The PDK used here is IHP SG13G2 with a modified .lib file: the timing, capacitance and power values were changed, while the .lef, .gds and wire RC files are unchanged. All results below are for the modified .lib, and differ from what the original PDK gives.

--- config.mk ---
export PLATFORM = ihp-sg13g2
export DESIGN_NAME = ft_recovery_ctrl
export DESIGN_NICKNAME = d
export VERILOG_FILES = /design/src/rtl/ft_pkg.sv /design/src/rtl/ft_watchdog.sv /design/src/rtl/ft_recovery_ctrl.sv
export SDC_FILE = /design/constraint.sdc
export NUM_CORES = 1
export LEC_CHECK = 0
export BUFFER_PORTS_ARGS = -buffer_cell sg13g2_buf_1
export CAP_MARGIN = 20
export CORE_UTILIZATION = 30
export CTS_CLUSTER_DIAMETER = 50
export DETAILED_ROUTE_END_ITERATION = 10
export LIB_FILES = /design/modified/sg13g2_stdcell_typ_1p20V_25C.lib
export PLACE_DENSITY = 0.75
export SETUP_SLACK_MARGIN = 0.3
export SKIP_CTS_REPAIR_TIMING = 1
export SLEW_MARGIN = 30
export SYNTH_ARGS = -nofsm -noshare
export SYNTH_HDL_FRONTEND = slang
export SYNTH_SLANG_ARGS = --single-unit
--- constraint.sdc ---
create_clock -name clk_i -period 0.8 [get_ports clk_i]
set_input_delay 0.04 -clock clk_i [delete_from_list [all_inputs] [get_ports clk_i]]
set_output_delay 0.04 -clock clk_i [all_outputs]
set_load 0.02 [all_outputs]
--- src/rtl/ft_pkg.sv ---
// Shared definitions for the checkpoint/recovery controller: FSM state
// encoding, default geometry and the restore watchdog limit.
package ft_pkg;

  localparam int unsigned NUM_REGS_DEF   = 32;
  localparam int unsigned PC_ADDR_DEF    = 32;
  localparam int unsigned TIMEOUT_CYCLES = 16;
  localparam int unsigned IDX_W          = 6;

  typedef enum logic [2:0] {
    IDLE,
    SAVE_REGS,
    SAVE_PC,
    REST_REQ,
    REST_WAIT,
    DONE
  } ft_state_e;

endpackage

--- src/rtl/ft_watchdog.sv ---
// Restore watchdog: cleared while a read is being requested, counts the
// cycles spent waiting for read data and flags expiry once LIMIT cycles
// have elapsed without data. Only instantiated when the optional restore
// timeout (FT_RECOVERY_TIMEOUT_EN) is built in.
module ft_watchdog
  import ft_pkg::*;
#(
  parameter int unsigned LIMIT = TIMEOUT_CYCLES
) (
  input  logic clk_i,
  input  logic rst_ni,
  input  logic load_i,
  input  logic count_i,
  output logic expire_o
);

  localparam int unsigned    CW      = $clog2(LIMIT + 1);
  localparam logic [CW-1:0]  CNT_MAX = CW'(LIMIT);

  logic [CW-1:0] cnt_q, cnt_d;

  // Next count: clear on load, otherwise saturating increment while waiting.
  always_comb begin
    cnt_d = cnt_q;
    if (load_i) begin
      cnt_d = '0;
    end else if (count_i && (cnt_q != CNT_MAX)) begin
      cnt_d = cnt_q + 1'b1;
    end
  end

  // Count register.
  always_ff @(posedge clk_i or negedge rst_ni) begin
    if (!rst_ni) begin
      cnt_q <= '0;
    end else begin
      cnt_q <= cnt_d;
    end
  end

  assign expire_o = count_i && (cnt_q == CNT_MAX);

endmodule

--- src/rtl/ft_recovery_ctrl.sv ---
// Checkpoint / recovery controller. A save copies the core register file
// and PC into checkpoint memory; a restore reads them back over a
// req/gnt/rvalid port and writes them into the core.
// Optional feature: define FT_RECOVERY_TIMEOUT_EN to abort a restore with
// an err_o pulse when read data does not arrive within TIMEOUT_CYCLES.
module ft_recovery_ctrl
  import ft_pkg::*;
#(
  parameter int unsigned NUM_REGS = NUM_REGS_DEF,
  parameter int unsigned PC_ADDR  = PC_ADDR_DEF
) (
  input  logic        clk_i,
  input  logic        rst_ni,
  input  logic        ckpt_req_i,
  input  logic        recov_req_i,
  output logic [4:0]  rf_raddr_o,
  input  logic [31:0] rf_rdata_i,
  input  logic [31:0] pc_i,
  output logic        we_rf_o,
  output logic [4:0]  addr_rf_o,
  output logic [31:0] data_rf_o,
  output logic        load_pc_o,
  output logic [31:0] pc_o,
  output logic        req_o,
  input  logic        gnt_i,
  input  logic        rvalid_i,
  output logic [31:0] addr_o,
  input  logic [31:0] rdata_i,
  output logic        rf_we_o,
  output logic [4:0]  rf_waddr_o,
  output logic [31:0] rf_wdata_o,
  output logic        pc_rst_valid_o,
  output logic [31:0] pc_rst_o,
  output logic        halt_o,
  output logic        done_o,
  output logic        err_o
);

  localparam logic [IDX_W-1:0] LAST_IDX = IDX_W'(NUM_REGS - 1);
  localparam logic [IDX_W-1:0] PC_IDX   = IDX_W'(NUM_REGS);
  localparam logic [29:0]      PC_WORD  = 30'(PC_ADDR);

  ft_state_e        state_q, state_d;
  logic [IDX_W-1:0] idx_q, idx_d;
  logic [29:0]      idx_word;

  // idx runs one past the last register to select the PC slot.
  assign idx_word = (idx_q < PC_IDX) ? {{(30-IDX_W){1'b0}}, idx_q} : PC_WORD;

`ifdef FT_RECOVERY_TIMEOUT_EN
  logic wd_load;
  logic wd_count;
  logic wd_expire;

  assign wd_load  = (state_q == REST_REQ);
  assign wd_count = (state_q == REST_WAIT) && !rvalid_i;

  ft_watchdog #(
    .LIMIT (TIMEOUT_CYCLES)
  ) u_watchdog (
    .clk_i    (clk_i),
    .rst_ni   (rst_ni),
    .load_i   (wd_load),
    .count_i  (wd_count),
    .expire_o (wd_expire)
  );
`endif

  // State and index registers; reset abandons any operation in flight.
  always_ff @(posedge clk_i or negedge rst_ni) begin
    if (!rst_ni) begin
      state_q <= IDLE;
      idx_q   <= '0;
    end else begin
      state_q <= state_d;
      idx_q   <= idx_d;
    end
  end

  // Next-state and index sequencing.
  always_comb begin
    state_d = state_q;
    idx_d   = idx_q;
    case (state_q)
      IDLE: begin
        if (recov_req_i) begin
          state_d = REST_REQ;
          idx_d   = '0;
        end else if (ckpt_req_i) begin
          state_d = SAVE_REGS;
          idx_d   = '0;
        end
      end
      SAVE_REGS: begin
        if (idx_q == LAST_IDX) begin
          state_d = SAVE_PC;
        end else begin
          idx_d = idx_q + 1'b1;
        end
      end
      SAVE_PC: begin
        state_d = DONE;
      end
      REST_REQ: begin
        if (gnt_i) begin
          state_d = REST_WAIT;
        end
      end
      REST_WAIT: begin
        if (rvalid_i) begin
          if (idx_q == PC_IDX) begin
            state_d = DONE;
          end else begin
            idx_d   = idx_q + 1'b1;
            state_d = REST_REQ;
          end
        end
`ifdef FT_RECOVERY_TIMEOUT_EN
        else if (wd_expire) begin
          state_d = IDLE;
          idx_d   = '0;
        end
`endif
      end
      DONE: begin
        state_d = IDLE;
        idx_d   = '0;
      end
      default: begin
        state_d = IDLE;
        idx_d   = '0;
      end
    endcase
  end

  // Output decode: every strobe and data bus is zero outside its own state.
  always_comb begin
    rf_raddr_o     = '0;
    we_rf_o        = 1'b0;
    addr_rf_o      = '0;
    data_rf_o      = '0;
    load_pc_o      = 1'b0;
    pc_o           = '0;
    req_o          = 1'b0;
    addr_o         = '0;
    rf_we_o        = 1'b0;
    rf_waddr_o     = '0;
    rf_wdata_o     = '0;
    pc_rst_valid_o = 1'b0;
    pc_rst_o       = '0;
    done_o         = 1'b0;
    err_o          = 1'b0;
    halt_o         = (state_q != IDLE);
    case (state_q)
      SAVE_REGS: begin
        rf_raddr_o = idx_q[4:0];
        we_rf_o    = 1'b1;
        addr_rf_o  = idx_q[4:0];
        data_rf_o  = rf_rdata_i;
      end
      SAVE_PC: begin
        load_pc_o = 1'b1;
        pc_o      = pc_i;
      end
      REST_REQ: begin
        req_o  = 1'b1;
        addr_o = {idx_word, 2'b00};
      end
      REST_WAIT: begin
        // Address held after the grant: memory samples it every cycle.
        addr_o = {idx_word, 2'b00};
        if (rvalid_i) begin
          if (idx_q < PC_IDX) begin
            rf_we_o    = 1'b1;
            rf_waddr_o = idx_q[4:0];
            rf_wdata_o = rdata_i;
          end else begin
            pc_rst_valid_o = 1'b1;
            pc_rst_o       = rdata_i;
          end
        end
`ifdef FT_RECOVERY_TIMEOUT_EN
        else if (wd_expire) begin
          err_o = 1'b1;
        end
`endif
      end
      DONE: begin
        done_o = 1'b1;
      end
      default: begin
      end
    endcase
  end

  // Structural invariants: idx stays within the PC slot, strobes are exclusive.
  a_idx_bound : assert property (@(posedge clk_i) disable iff (!rst_ni)
    idx_q <= PC_IDX);
  a_strobe_excl : assert property (@(posedge clk_i) disable iff (!rst_ni)
    $onehot0({we_rf_o, load_pc_o, req_o, rf_we_o, pc_rst_valid_o, done_o, err_o}));

endmodule

--- ihp-sg13g2_excerpts/config.mk ---
# From ihp-sg13g2/config.mk (excerpt)
# A value set with ?= is a default, which the design's own settings replace.
export DONT_USE_CELLS += \
sg13g2_lgcp_1 \
sg13g2_sighold \
sg13g2_slgcp_1 \
sg13g2_dfrbp_2
export CORE_MARGIN ?= 17.5
export PLACE_DENSITY ?= 0.65
export MIN_ROUTING_LAYER    ?= Metal2
export MAX_ROUTING_LAYER    ?= Metal5
--- ihp-sg13g2_excerpts/tech.lef ---
# From ihp-sg13g2/lef/sg13g2_tech.lef (excerpt)
LAYER Metal1
  TYPE ROUTING ;
  DIRECTION HORIZONTAL ;
  PITCH 0.42 ;
  WIDTH 0.16 ;
END Metal1
LAYER Metal2
  TYPE ROUTING ;
  DIRECTION VERTICAL ;
  PITCH 0.48 ;
  WIDTH 0.20 ;
END Metal2
LAYER Metal3
  TYPE ROUTING ;
  DIRECTION HORIZONTAL ;
  PITCH 0.42 ;
  WIDTH 0.20 ;
END Metal3
LAYER Metal4
  TYPE ROUTING ;
  DIRECTION VERTICAL ;
  PITCH 0.48 ;
  WIDTH 0.20 ;
END Metal4
LAYER Metal5
  TYPE ROUTING ;
  DIRECTION HORIZONTAL ;
  PITCH 0.42 ;
  WIDTH 0.20 ;
END Metal5
# From ihp-sg13g2/lef/sg13g2_stdcell.lef (excerpt)
SITE CoreSite
  CLASS CORE ;
  SIZE 0.48 BY 3.78 ;
END CoreSite
--- ihp-sg13g2_excerpts/setRC.tcl ---
# From ihp-sg13g2/setRC.tcl (excerpt)
# kohm/um and pF/um, for estimates until the routed wires are extracted.
set_layer_rc -layer Metal2 -resistance 2.53519E-03 -capacitance 1.69121E-04
set_layer_rc -layer Metal3 -resistance 1.54329E-03 -capacitance 1.82832E-04
set_layer_rc -layer Metal4 -resistance 6.31424E-04 -capacitance 1.66454E-04
set_layer_rc -layer Metal5 -resistance 6.84051E-04 -capacitance 8.57431E-05
set_wire_rc -signal -resistance 2.07259E-03 -capacitance 1.73072E-04
set_wire_rc -clock -resistance 2.48603E-03 -capacitance 1.44812E-04
--- ihp-sg13g2_excerpts/modified/cells.lib ---
/* Modified .lib (not the original IHP SG13G2 values) */
/* Excerpt of the modified library that the flow read. It holds, for a selection of cell families,
   the type with the most total area after synthesis (run 1). Some cells of the worst setup path
   after synthesis (run 1) are included. Some of that path's arcs have their delay table, with only
   the index points near the path's slews and loads. Further tables are examples, with their first
   few index points only. Other cells, attributes and tables are omitted. */
/* /design/modified/sg13g2_stdcell_typ_1p20V_25C.lib (modified) */
library (sg13g2_stdcell_typ_1p20V_25C) {
  delay_model : table_lookup;
  capacitive_load_unit (1,pf);
  leakage_power_unit : "1pW";
  time_unit : "1ns";
  voltage_unit : "1V";
  input_threshold_pct_fall : 50;
  input_threshold_pct_rise : 50;
  nom_voltage : 1.2;
  output_threshold_pct_fall : 50;
  output_threshold_pct_rise : 50;
  slew_lower_threshold_pct_fall : 20;
  slew_lower_threshold_pct_rise : 20;
  slew_upper_threshold_pct_fall : 80;
  slew_upper_threshold_pct_rise : 80;
  power_lut_template (POWER_7x7ds1) {
    variable_1 : input_transition_time;
    variable_2 : total_output_net_capacitance;
  }
  lu_table_template (TIMING_DELAY_7x7ds1) {
    variable_1 : input_net_transition;
    variable_2 : total_output_net_capacitance;
  }
  power_lut_template (passive_POWER_7x1ds1) {
    variable_1 : input_transition_time;
  }
  cell (sg13g2_a21oi_1) {
    area : 9.072;
    cell_leakage_power : 164.847;
    pin (Y) {
      direction : "output";
      function : "!((A1*A2)+B1)";
      timing () {
        related_pin : "A1";
        timing_sense : negative_unate;
        timing_type : combinational;
        cell_rise (TIMING_DELAY_7x7ds1) {
          index_1 ("0.0186, 0.0966, 0.174");
          index_2 ("0.001, 0.0234, 0.039");
          values ( \
            "0.0290843, 0.110796, 0.166616", \
            "0.0450416, 0.13092, 0.187004", \
            "0.0537767, 0.14784, 0.204637" \
          );
        }
      }
    }
    pin (A1) {
      direction : "input";
      capacitance : 0.00283308;
    }
    pin (A2) {
      direction : "input";
      capacitance : 0.00286652;
    }
    pin (B1) {
      direction : "input";
      capacitance : 0.00270559;
    }
  }
  cell (sg13g2_and2_1) {
    area : 9.072;
    cell_leakage_power : 299.99;
    pin (X) {
      direction : "output";
      function : "(A*B)";
      timing () {
        related_pin : "B";
        timing_sense : positive_unate;
        timing_type : combinational;
        cell_rise (TIMING_DELAY_7x7ds1) {
          index_1 ("0.0186, 0.0966");
          index_2 ("0.001, 0.0234");
          values ( \
            "0.0602347, 0.118751", \
            "0.0865147, 0.145702" \
          );
        }
      }
      internal_power () {
        related_pin : "B";
        rise_power (POWER_7x7ds1) {
          index_1 ("0.0186, 0.0966, 0.174");
          index_2 ("0.001, 0.0234, 0.039");
          values ( \
            "0.0100918, 0.0106115, 0.0106146", \
            "0.00977339, 0.0102387, 0.0103631", \
            "0.00971539, 0.0101032, 0.0101481" \
          );
        }
      }
    }
    pin (A) {
      direction : "input";
      capacitance : 0.00289852;
    }
    pin (B) {
      direction : "input";
      capacitance : 0.00289118;
    }
  }
  cell (sg13g2_buf_1) {
    area : 7.2576;
    cell_leakage_power : 225.047;
    pin (X) {
      direction : "output";
      function : "A";
      timing () {
        related_pin : "A";
        timing_sense : positive_unate;
        timing_type : combinational;
        cell_rise (TIMING_DELAY_7x7ds1) {
          index_1 ("0.0186, 0.0966");
          index_2 ("0.001, 0.0234, 0.039");
          values ( \
            "0.0482099, 0.111856, 0.154124", \
            "0.0804851, 0.144751, 0.187089" \
          );
        }
      }
      internal_power () {
        related_pin : "A";
        rise_power (POWER_7x7ds1) {
          index_1 ("0.0186, 0.0966, 0.174");
          index_2 ("0.001, 0.0234, 0.039");
          values ( \
            "0.00697159, 0.00747179, 0.00745895", \
            "0.00664052, 0.00705051, 0.00714421", \
            "0.00668687, 0.00698764, 0.00699815" \
          );
        }
      }
    }
    pin (A) {
      direction : "input";
      capacitance : 0.00185598;
    }
  }
  cell (sg13g2_buf_2) {
    area : 9.072;
    pin (X) {
      direction : "output";
      function : "A";
      timing () {
        related_pin : "A";
        timing_sense : positive_unate;
        timing_type : combinational;
        cell_rise (TIMING_DELAY_7x7ds1) {
          index_1 ("0.0186, 0.0966");
          index_2 ("0.001, 0.0468");
          values ( \
            "0.0543863, 0.122416", \
            "0.0907031, 0.159781" \
          );
        }
        cell_fall (TIMING_DELAY_7x7ds1) {
          index_1 ("0.0186, 0.0966");
          index_2 ("0.001, 0.0468");
          values ( \
            "0.0592163, 0.118891", \
            "0.0944088, 0.155345" \
          );
        }
      }
    }
    pin (A) {
      direction : "input";
      capacitance : 0.00214779;
    }
  }
  cell (sg13g2_dfrbpq_1) {
    area : 48.9888;
    cell_leakage_power : 1112.92;
    pin (Q) {
      direction : "output";
      function : "IQ";
      timing () {
        related_pin : "CLK";
        timing_sense : non_unate;
        timing_type : rising_edge;
        cell_fall (TIMING_DELAY_7x7ds1) {
          index_1 ("0.0186, 0.0966");
          index_2 ("0.001, 0.0234");
          values ( \
            "0.104914, 0.1422", \
            "0.130488, 0.16786" \
          );
        }
      }
    }
    pin (CLK) {
      direction : "input";
      capacitance : 0.00321283;
      internal_power () {
        rise_power (passive_POWER_7x1ds1) {
          index_1 ("0.0186, 0.0966, 0.174");
          values ( \
            "0.012041, 0.0116199, 0.0116487" \
          );
        }
      }
    }
    pin (D) {
      direction : "input";
      capacitance : 0.00164676;
    }
    pin (RESET_B) {
      direction : "input";
      capacitance : 0.00590053;
    }
    ff (IQ,IQN) {
      clear : "RESET_B'";
      clocked_on : "CLK";
      next_state : "D";
    }
  }
  cell (sg13g2_inv_1) {
    area : 5.4432;
    cell_leakage_power : 175.779;
    pin (Y) {
      direction : "output";
      function : "!(A)";
      timing () {
        related_pin : "A";
        timing_sense : negative_unate;
        timing_type : combinational;
        cell_rise (TIMING_DELAY_7x7ds1) {
          index_1 ("0.0186, 0.0966");
          index_2 ("0.001, 0.0234");
          values ( \
            "0.0135727, 0.056032", \
            "0.02629, 0.0840701" \
          );
        }
      }
    }
    pin (A) {
      direction : "input";
      capacitance : 0.00306817;
    }
  }
  cell (sg13g2_nand2b_1) {
    area : 9.072;
    cell_leakage_power : 316.4;
    pin (Y) {
      direction : "output";
      function : "!(!A_N*B)";
      timing () {
        related_pin : "A_N";
        timing_sense : positive_unate;
        timing_type : combinational;
        cell_fall (TIMING_DELAY_7x7ds1) {
          index_1 ("0.0186, 0.0966");
          index_2 ("0.001, 0.0234");
          values ( \
            "0.0463612, 0.117428", \
            "0.070195, 0.1417" \
          );
        }
      }
    }
    pin (A_N) {
      direction : "input";
      capacitance : 0.00260093;
    }
    pin (B) {
      direction : "input";
      capacitance : 0.00350943;
    }
  }
  cell (sg13g2_nor2_1) {
    area : 7.2576;
    pin (Y) {
      direction : "output";
      function : "!(A+B)";
      timing () {
        related_pin : "B";
        timing_sense : negative_unate;
        timing_type : combinational;
        cell_rise (TIMING_DELAY_7x7ds1) {
          index_1 ("0.0186, 0.0966, 0.174");
          index_2 ("0.001, 0.0234");
          values ( \
            "0.0205573, 0.0973727", \
            "0.0338246, 0.117849", \
            "0.040991, 0.13714" \
          );
        }
      }
    }
    pin (A) {
      direction : "input";
      capacitance : 0.00282783;
    }
    pin (B) {
      direction : "input";
      capacitance : 0.00271473;
    }
  }
  cell (sg13g2_nor3_1) {
    area : 9.072;
    cell_leakage_power : 244.366;
    pin (Y) {
      direction : "output";
      function : "!(A+B+C)";
    }
    pin (A) {
      direction : "input";
      capacitance : 0.00280021;
    }
    pin (B) {
      direction : "input";
      capacitance : 0.0028107;
    }
    pin (C) {
      direction : "input";
      capacitance : 0.00269585;
    }
  }
  cell (sg13g2_o21ai_1) {
    area : 9.072;
    cell_leakage_power : 214.022;
    pin (Y) {
      direction : "output";
      function : "!((A1+A2)*B1)";
      timing () {
        related_pin : "A1";
        timing_sense : negative_unate;
        timing_type : combinational;
        cell_rise (TIMING_DELAY_7x7ds1) {
          index_1 ("0.0186, 0.0966, 0.174");
          index_2 ("0.001, 0.0234, 0.039");
          values ( \
            "0.0454522, 0.152066, 0.225069", \
            "0.0648368, 0.174102, 0.247297", \
            "0.0774411, 0.19296, 0.266423" \
          );
        }
      }
    }
    pin (A1) {
      direction : "input";
      capacitance : 0.00337155;
    }
    pin (A2) {
      direction : "input";
      capacitance : 0.0033406;
    }
    pin (B1) {
      direction : "input";
      capacitance : 0.00320963;
    }
  }
  cell (sg13g2_or2_1) {
    area : 9.072;
    cell_leakage_power : 202.215;
    pin (X) {
      direction : "output";
      function : "(A+B)";
      timing () {
        related_pin : "A";
        timing_sense : positive_unate;
        timing_type : combinational;
        cell_rise (TIMING_DELAY_7x7ds1) {
          index_1 ("0.0186, 0.0966, 0.174");
          index_2 ("0.001, 0.0234, 0.039");
          values ( \
            "0.05073, 0.110107, 0.149197", \
            "0.0841774, 0.144025, 0.183163", \
            "0.105747, 0.166378, 0.205478" \
          );
        }
      }
    }
    pin (A) {
      direction : "input";
      capacitance : 0.00311063;
    }
    pin (B) {
      direction : "input";
      capacitance : 0.00289437;
    }
  }
  cell (sg13g2_tielo) {
    area : 7.2576;
    cell_leakage_power : 116.274;
    pin (L_LO) {
      direction : "output";
      function : "0";
    }
  }
}
# results with the modified .lib
### Word-level counts from Yosys, hierarchy flattened

Cells that the tools add are included.
Widths: inputs -> output; s select.

* flip-flop bits (word level): 9
* input bits: 102
* output and inout port bits: 183
* word-level logic and storage cells: 61

* $add $sub $neg: 1
* order comparisons: 1
* equality and inequality tests: 13
* multiplexer cells: 37
* bitwise operators: 1
* reduce and logical (&&, ||, !) cells: 6

Operator list (count)
* $mux 32: 8
* $mux 6: 6
* $pmux 6 s4: 1
* $mux 5: 4
* $mux 3: 6
* $pmux 3 s5: 1
* $mux 1: 10
* $ne 2x2->1 const B: 5
* $mux 8: 1
* $add 6x1->6 const B: 1
* $eq 3x2->1 const B: 2
* $eq 3x3->1 const B: 2
* $eq 6x5->1 const B: 1
* $eq 6x6->1 const B: 1
* $lt 6x6->1 const B: 1
* $reduce_and 5->1: 1
* $reduce_and 4->1: 1
* $reduce_or 2->1: 2
* $eq 3x1->1 const B: 1
* $logic_not 3->1: 1
* $ne 3x3->1 const B: 1
* $reduce_bool 3->1: 1
* $not 1->1: 1

### Longest topological paths before layout

Gate-level depths: netlist (run 1).

* depth in word-level cells: 4
* gate-level depth with buffers: 7
* gate-level depth less buffers: 5

### Worst setup path before layout (run 1)

No wires, ideal clock.

* path kind: register to output
* start point: register state_q[2]
* end point: output port rf_raddr_o[0]
* arrival time: 801 ps
* required time: 760 ps
* path slack: -41 ps
* stages on the path, launching flop included: 8
* path buffers: 4
* cells stage by stage: dfrbpq_1 buf_2 nand2b_1 nor2_1 buf_2 buf_2 and2_1 buf_1

* word-level cells in the longest chain between the ends: 2

Ends and longest elaborated chain
* start, declared: line ft_recovery_ctrl.sv:43 `ft_state_e state_q, state_d;`
* start signal, assigned: line ft_recovery_ctrl.sv:75 `state_q <= state_d;`
* $eq 3x1->1
* $mux 5
* end, declared: line ft_recovery_ctrl.sv:16 `output logic [4:0] rf_raddr_o,`

Every way passes these cells.

### Worst setup path in the final report (run 1)

* start point: register state_q[0]
* end point: output port rf_waddr_o[0]

* word-level cells in the longest chain between the ends: 2

Ends and longest elaborated chain
* $eq 3x3->1: line ft_recovery_ctrl.sv:154 `case (state_q)`
* $mux 5: line ft_recovery_ctrl.sv:154
* end, declared: line ft_recovery_ctrl.sv:30 `output logic [4:0] rf_waddr_o,`

Every way passes these cells.

### Use of the excerpt's cells after synthesis (run 1)

Cells by type
* and2_1: count 140, total area 1270.1 um^2
* dfrbpq_1: count 9, total area 440.9 um^2
* buf_1: count 38, total area 275.8 um^2
* a21oi_1: count 14, total area 127.0 um^2
* nand2b_1: count 8, total area 72.6 um^2
* nor3_1: count 7, total area 63.5 um^2
* o21ai_1: count 7, total area 63.5 um^2
* buf_2: count 6, total area 54.4 um^2
* nor2_1: count 7, total area 50.8 um^2
* inv_1: count 9, total area 49.0 um^2
* or2_1: count 5, total area 45.4 um^2
* tielo: count 1, total area 7.3 um^2
* other types (14): count 33, total area 486.1 um^2
* all cells: count 284, total area 3006.3 um^2

### Worst setup path after synthesis (run 1), arc by arc

No wires, ideal clock.

* path kind: register to output
* launch clock arrival: 0.0000 ns

Arcs
* dfrbpq_1: timing arc CLK to Q, edges rise to fall, input slew 0.0000 ns, load 0.0021 pF, cell delay 0.1007 ns
* buf_2: timing arc A to X, edges fall to fall, input slew 0.0120 ns, load 0.0208 pF, cell delay 0.0820 ns
* nand2b_1: timing arc A_N to Y, edges fall to fall, input slew 0.0429 ns, load 0.0167 pF, cell delay 0.1036 ns
* nor2_1: timing arc B to Y, edges fall to rise, input slew 0.0802 ns, load 0.0022 pF, cell delay 0.0354 ns
* buf_2: timing arc A to X, edges rise to rise, input slew 0.0287 ns, load 0.0272 pF, cell delay 0.0980 ns
* buf_2: timing arc A to X, edges rise to rise, input slew 0.0641 ns, load 0.0295 pF, cell delay 0.1183 ns
* and2_1: timing arc B to X, edges rise to rise, input slew 0.0693 ns, load 0.0219 pF, cell delay 0.1323 ns
* buf_1: timing arc A to X, edges rise to rise, input slew 0.0854 ns, load 0.0200 pF, cell delay 0.1303 ns

* arrival time: 0.8006 ns
* required time: 0.7600 ns
* path slack: -0.0406 ns

# results with the modified .lib
==> run metrics, run 1 <==
crit start category register; synthesized instance count about 280; clock buffer count from CTS 3; status finished with violations; Clock Latency Late Sink ~0.16 ns; Synth cell types 26; number of fill cells 487; Global Route Usage Sum 0.09312; hold_ws 0.06731 ns; synthesis-stage register bit count 9; Simple-Gate Fraction of Synth Area 0.5589; max cap viols 0; max-fanout violation count 0; starting density of the core 0.3064; VDD IR max 18880 uV; Die W 135.1 um; pin count of the biggest net entering global routing 9; grt total ovfl 0; Max Buffers Root-to-Sink 2; Leak approximately 0.6 uW; Synth area leaders and2_1 (42%), dfrbpq_1 (15%), buf_1 (9.2%); max-slew violation count 0; Core Region 9812 sq um; CP top delay family simple AND/OR/NAND/NOR gates; PD cells 947.1 nW/um^2; Hold Path Class in -> reg; drt pass-1 iters 4; vias in the first global route 2507; Via Count 2792; Port-buffer cells 257; number of hold violations in the final report 0; Worst Skew roughly 0.0074 ns; gp weighted congestion 0.6255; slowest stage delay, CP 0.13 ns; DR WL/cell 28.23 um; Worst EP arrival just over 0.9 ns; Seq/Total Area, Yosys 0.1467; Tapcells 0; most common cell after layout, fill and taps aside buf_1; DR vias/cell 4.847; Rows 26; Finish-stage setup viols 150; CP Class reg -> out; post-synthesis mux area share 0; CTS tree done; Layout Utilization 0.6786; cells along the critical path nand2b_2 > nor2_2 > nand2_2 > nor2_2 > buf_2 > and2_2 > buf_1; clock sinks 9; initial antenna violation count 0; most frequent cells in the layout buf_1 (148), and2_2 (136), buf_2 (94); highest net fanout along the worst path 8; Worst Max-Slew Pin Slew 0.2034 ns; H-tree depth 1; Final period util 1.208; Mapped Area 3006 sq um; Most common cell on crit path nor2_2; Reg clk slew, reported paths 0.04 ns; Die Ht 135.1 um; largest family of logic cells by synthesized area simple AND/OR/NAND/NOR gates; initial DRC count 281; f_max 1035 MHz; violations in the final reports setup timing; Compound-Gate Fraction of Synth Area 0.09109; leading area contributor after synthesis and2_1; final net count 679; DRT antenna net count 0; area delta synth->final 121.5%; post-route setup slack -0.1661 ns; diode count 0; Critical Path RT 0.76 ns; minimum clock period 0.9661 ns; share of layout cells above drive strength 1 0.5781; I/O pin count 285; DR DRC count 0; Yosys warnings 1; first-pass GRT wire length 18790 um; unrepaired setup endpoints after global routing yes; Max-slew headroom 0.9189; CP Buf/Inv Count 2; Worst Setup End Kind output pin; Setup TNS -16.34 ns; hpwl dp 12460 um; XOR/XNOR Fraction of Synth Area 0; Synth top area share 0.4225; Root Buffer buf_4; Slowest cell on crit path dfrbpq_1; DIE AREA 18250 sq um; syn avg cell area 10.59 sq um; final wirelength approximately 16000 um
==> synth_stat cells, drive strengths merged <==
cell type	count
or2	5
nand4	2
nor2b	2
a22oi	3
and2	140
and4	1
a21o	4
nand2	4
nand2b	8
nor2	9
or4	1
tielo	1
nand3b	1
inv	9
o21ai	7
nor3	7
dfrbpq	9
or3	2
a21oi	14
buf	53
nand3	2
==> path summary, 6_finish.rpt <==
check	slack, ns	startpoint	depth (start not counted)	endpoint
hold reg to reg	0.28	idx_q[3]	2	idx_q[3]
setup / recovery	-0.17	state_q[0]	7	rf_waddr_o[0]
hold / removal	0.07	gnt_i	4	state_q[1]
max in group asynchronous	0.46	rst_ni	2	idx_q[1]
min in group asynchronous	0.16	rst_ni	1	state_q[1]
setup reg to reg	0.01	state_q[0]	7	idx_q[4]
==> per-layer routing <==
metal	vias up	GRT usage	wire (um)
Metal1	1413	-	-
Metal2	1265	0.2488	9428
Metal3	114	0.1368	6041
Metal4	0	0	792
Metal5	-	0	0
==> worst min-delay path, delay by kind of cell <==
| family | cells | cell delay, ns |
|---|---|---|
| buffers and inverters | 2 | 0.09 |
| AO/OA/AOI/OAI | 2 | 0.08 |
==> logic make-up after synthesis <==
kind of cell,count (synthesis)
AND/OR/NAND/NOR,184
buffers and inverters,62
AO/OA/AOI/OAI,28
other,1
flip-flops,9
==> metrics by stage <==
| stage | setup WS [ns] | power (uW) | std cells | instance area (sq um) |
|---|---|---|---|---|
| 6_report | -0.1661 | 6306 | 576 | 6659 |
| 5_1_grt | -0.2105 | 6642 | 576 | 6659 |
| 4_1_cts | -0.1974 | 5059 | 558 | 5175 |
| 3_5_place_dp | -0.01540 | 4717 | 554 | 5117 |
| 3_3_place_gp | 0.01323 | 4636 | 554 | 5117 |
| 2_1_floorplan | 0.007124 | 4184 | 310 | 3689 |
==> report_power, final <==
| part | switching (uW) | total (uW) | internal (uW) |
|---|---|---|---|
| combinational | 2280 | 4960 | 2680 |
| sequential | 82.2 | 1010 | 925 |
| clock | 116 | 338 | 223 |
| total | 2470 | 6310 | 3830 |
==> flip-flops by register name, indices dropped and copies added, names as in the netlist <==
signal	cells
state_q	3
idx_q	6
==> cell type report <==
| class | count | area, sq um | area share |
|---|---|---|---|
| clock buffers | 4 | 58.06 | 0.008719 |
| inverters | 9 | 56.25 | 0.008447 |
| multi-input cells | 212 | 2279 | 0.3422 |
| flip-flops and latches | 9 | 450.0 | 0.06757 |
| tie cells | 27 | 196.0 | 0.02943 |
| repair buffers | 315 | 3620 | 0.5436 |
Note: power is estimated with default switching activity, not from simulation.
==> run 2: changes to the inputs <==
--- a/config.mk
+++ b/config.mk
@@ -7,11 +7,12 @@
 export LEC_CHECK = 0
 export BUFFER_PORTS_ARGS = -buffer_cell sg13g2_buf_1
 export CAP_MARGIN = 20
-export CORE_UTILIZATION = 30
+export CORE_UTILIZATION = 33
+export CTS_BUF_LIST = sg13g2_buf_16
 export CTS_CLUSTER_DIAMETER = 50
 export DETAILED_ROUTE_END_ITERATION = 10
 export LIB_FILES = /design/modified/sg13g2_stdcell_typ_1p20V_25C.lib
-export PLACE_DENSITY = 0.75
+export PLACE_DENSITY = 0.79
 export SETUP_SLACK_MARGIN = 0.3
 export SKIP_CTS_REPAIR_TIMING = 1
 export SLEW_MARGIN = 30
==> constraint.sdc (replaced) <==
create_clock -name clk_i -period 1 [get_ports clk_i]
set_input_delay 0.05 -clock clk_i [delete_from_list [all_inputs] [get_ports clk_i]]
set_output_delay 0.05 -clock clk_i [all_outputs]
set_load 0.02 [all_outputs]
# results with the modified .lib
==> run metrics, run 2 (same netlist as run 1, synthesis figures left out) <==
WHS Path Cells 4; R2R cell count 8; max-fanout violation count 0; Die W 130.5 um; Rows 24; highest net fanout along the worst path 7; unrepaired setup endpoints after global routing yes; DRT antenna net count 0; Die Ht about 130 um; crit start category register; Port-buffer cells 257; starting density of the core 0.3487; max cap viols 0; pin count of the biggest net entering global routing 9; hpwl dp around 13000 um; Final period util 1.013; first-pass GRT wire length just under 20000 um; grt total ovfl 0; DR vias/cell 5.601; reg-to-reg startpoint state_q[2]; CP top delay family simple AND/OR/NAND/NOR gates; f_max 987.4 MHz; final total power 6873 uW; Worst Setup End Kind output pin; Critical Path RT 0.95 ns; most frequent cells in the layout buf_8 (140), buf_1 (134), and2_2 (73); clock buffer count from CTS 3; Finish-stage setup viols 5; max-slew violation count 0; slowest stage delay, CP roughly 0.15 ns; Layout Utilization 0.8996; Placed Cells 549; Clock Latency Late Sink approximately 0.11 ns; routed wl Metal4 1764 um; Top reg by flops idx_q; flop2flop setup slack 0.11 ns; status finished with violations; critical path depth 7; Reg clk slew, reported paths 0.02 ns; Hold Path Class in -> reg; Worst Max-Slew Pin Slew 0.2172 ns; max FFs per register 6; Tapcells 0; initial antenna violation count 0; largest registers idx_q (6), state_q (3); area delta synth->final 158.0%; Metal3 WL 9677 um; DRT Metal2 WL 9330 um; DR WL/cell 35.72 um; minimum clock period 1.013 ns; Worst EP arrival 0.96 ns; clock sinks 9; I/O pin count 285; Root Buffer buf_16; cells along the critical path nand2b_1 > nor2_2 > nand2_2 > nor2_2 > buf_4 > and2_2 > buf_2; internal power around 4500 uW; Net Sw Power 2402 uW; Reg power frac 0.125; Most common cell on crit path nor2_2; final wirelength 20790 um; Post-DP Area 4912 sq um; DP Worst Slack 0.08468 ns; Clk network pwr share 0.096; most common cell after layout, fill and taps aside buf_8; number of hold violations in the final report 0; gp weighted congestion 0.6483; sw frac 0.3495; number of fill cells 180; share of layout cells above drive strength 1 0.4983; Hold EP state_q[1]; Worst Skew 0.0003823 ns; Global Route Usage Sum 0.1030; Finished Cell Area 7757 sq um; post-route setup slack -0.01280 ns; PD cells 886.1 nW/um^2; DIE AREA about 17000 sq um; diode count 0; CP Buf/Inv Count 2; violations in the final reports setup timing; Slowest cell on crit path buf_4; Leak 0.4333 uW; final net count 685; post-route insts no fill 582; initial DRC count 244; Core Region 8622 sq um; VDD IR max approximately 15000 uV; drt pass-1 iters 4; Max Buffers Root-to-Sink 2; Via Count 3260; CP Class reg -> out; H-tree depth 1; DR DRC count 0; Max-slew headroom 0.9134; vias in the first global route 2535; Worst R2R End idx_q[0]; CTS tree done; HP Start gnt_i; combinational power share 0.779
run 2: cell type report:
type                    count  area (sq um)  area share
inverters                   9         50.80    0.006550
clock buffers               3         136.1     0.01754
clock inverters             1         5.443   0.0007018
multi-input cells         212          2166      0.2793
flip-flops and latches      9         453.6     0.05848
tie cells                  27         196.0     0.02526
repair buffers            321          4748      0.6122
run 2: through the flow:
stage / TNS [ns] / hold WS [ns]
3_3_place_gp: 0 / 0.2436
4_1_cts: -0.2830 / 0.1260
5_1_grt: -0.5487 / 0.1840
3_5_place_dp: 0 / 0.2388
6_report: -0.03936 / 0.1659
2_1_floorplan: 0 / 0.1160
run 2: per-layer routing:
| layer | GRT usage | part of all wire |
|---|---|---|
| Metal2 | 0.2357 | 0.45 |
| Metal3 | 0.1823 | 0.47 |
| Metal4 | 0 | 0.085 |
| Metal5 | 0 | 0.00072 |
run 2: worst min-delay path, delay by kind of cell:
family                 cells  cell delay [ns]
buffers and inverters      2             0.11
AO/OA/AOI/OAI              2             0.10
run 2: power groups by stage:
| stage | sequential [uW] | clock [uW] | combinational, uW |
|---|---|---|---|
| after global placement | 816 | 0 | 2720 |
| after global routing | 868 | 676 | 5570 |
| after floorplan | 763 | 0 | 2240 |
| after CTS | 819 | 659 | 2780 |
| after detailed placement | 826 | 0 | 2760 |
| final | 860 | 658 | 5360 |
run 2: worst max-delay path by stage:
stage                           from            end  slack [ns]
final                     state_q[0]    pc_rst_o[4]       -0.01
after global placement    state_q[0]  rf_wdata_o[6]        0.18
after global routing      state_q[0]  rf_wdata_o[1]       -0.04
after detailed placement  state_q[2]       pc_o[24]        0.08
after CTS                 state_q[2]       pc_o[24]       -0.04
after floorplan             idx_q[2]       idx_q[4]        0.21
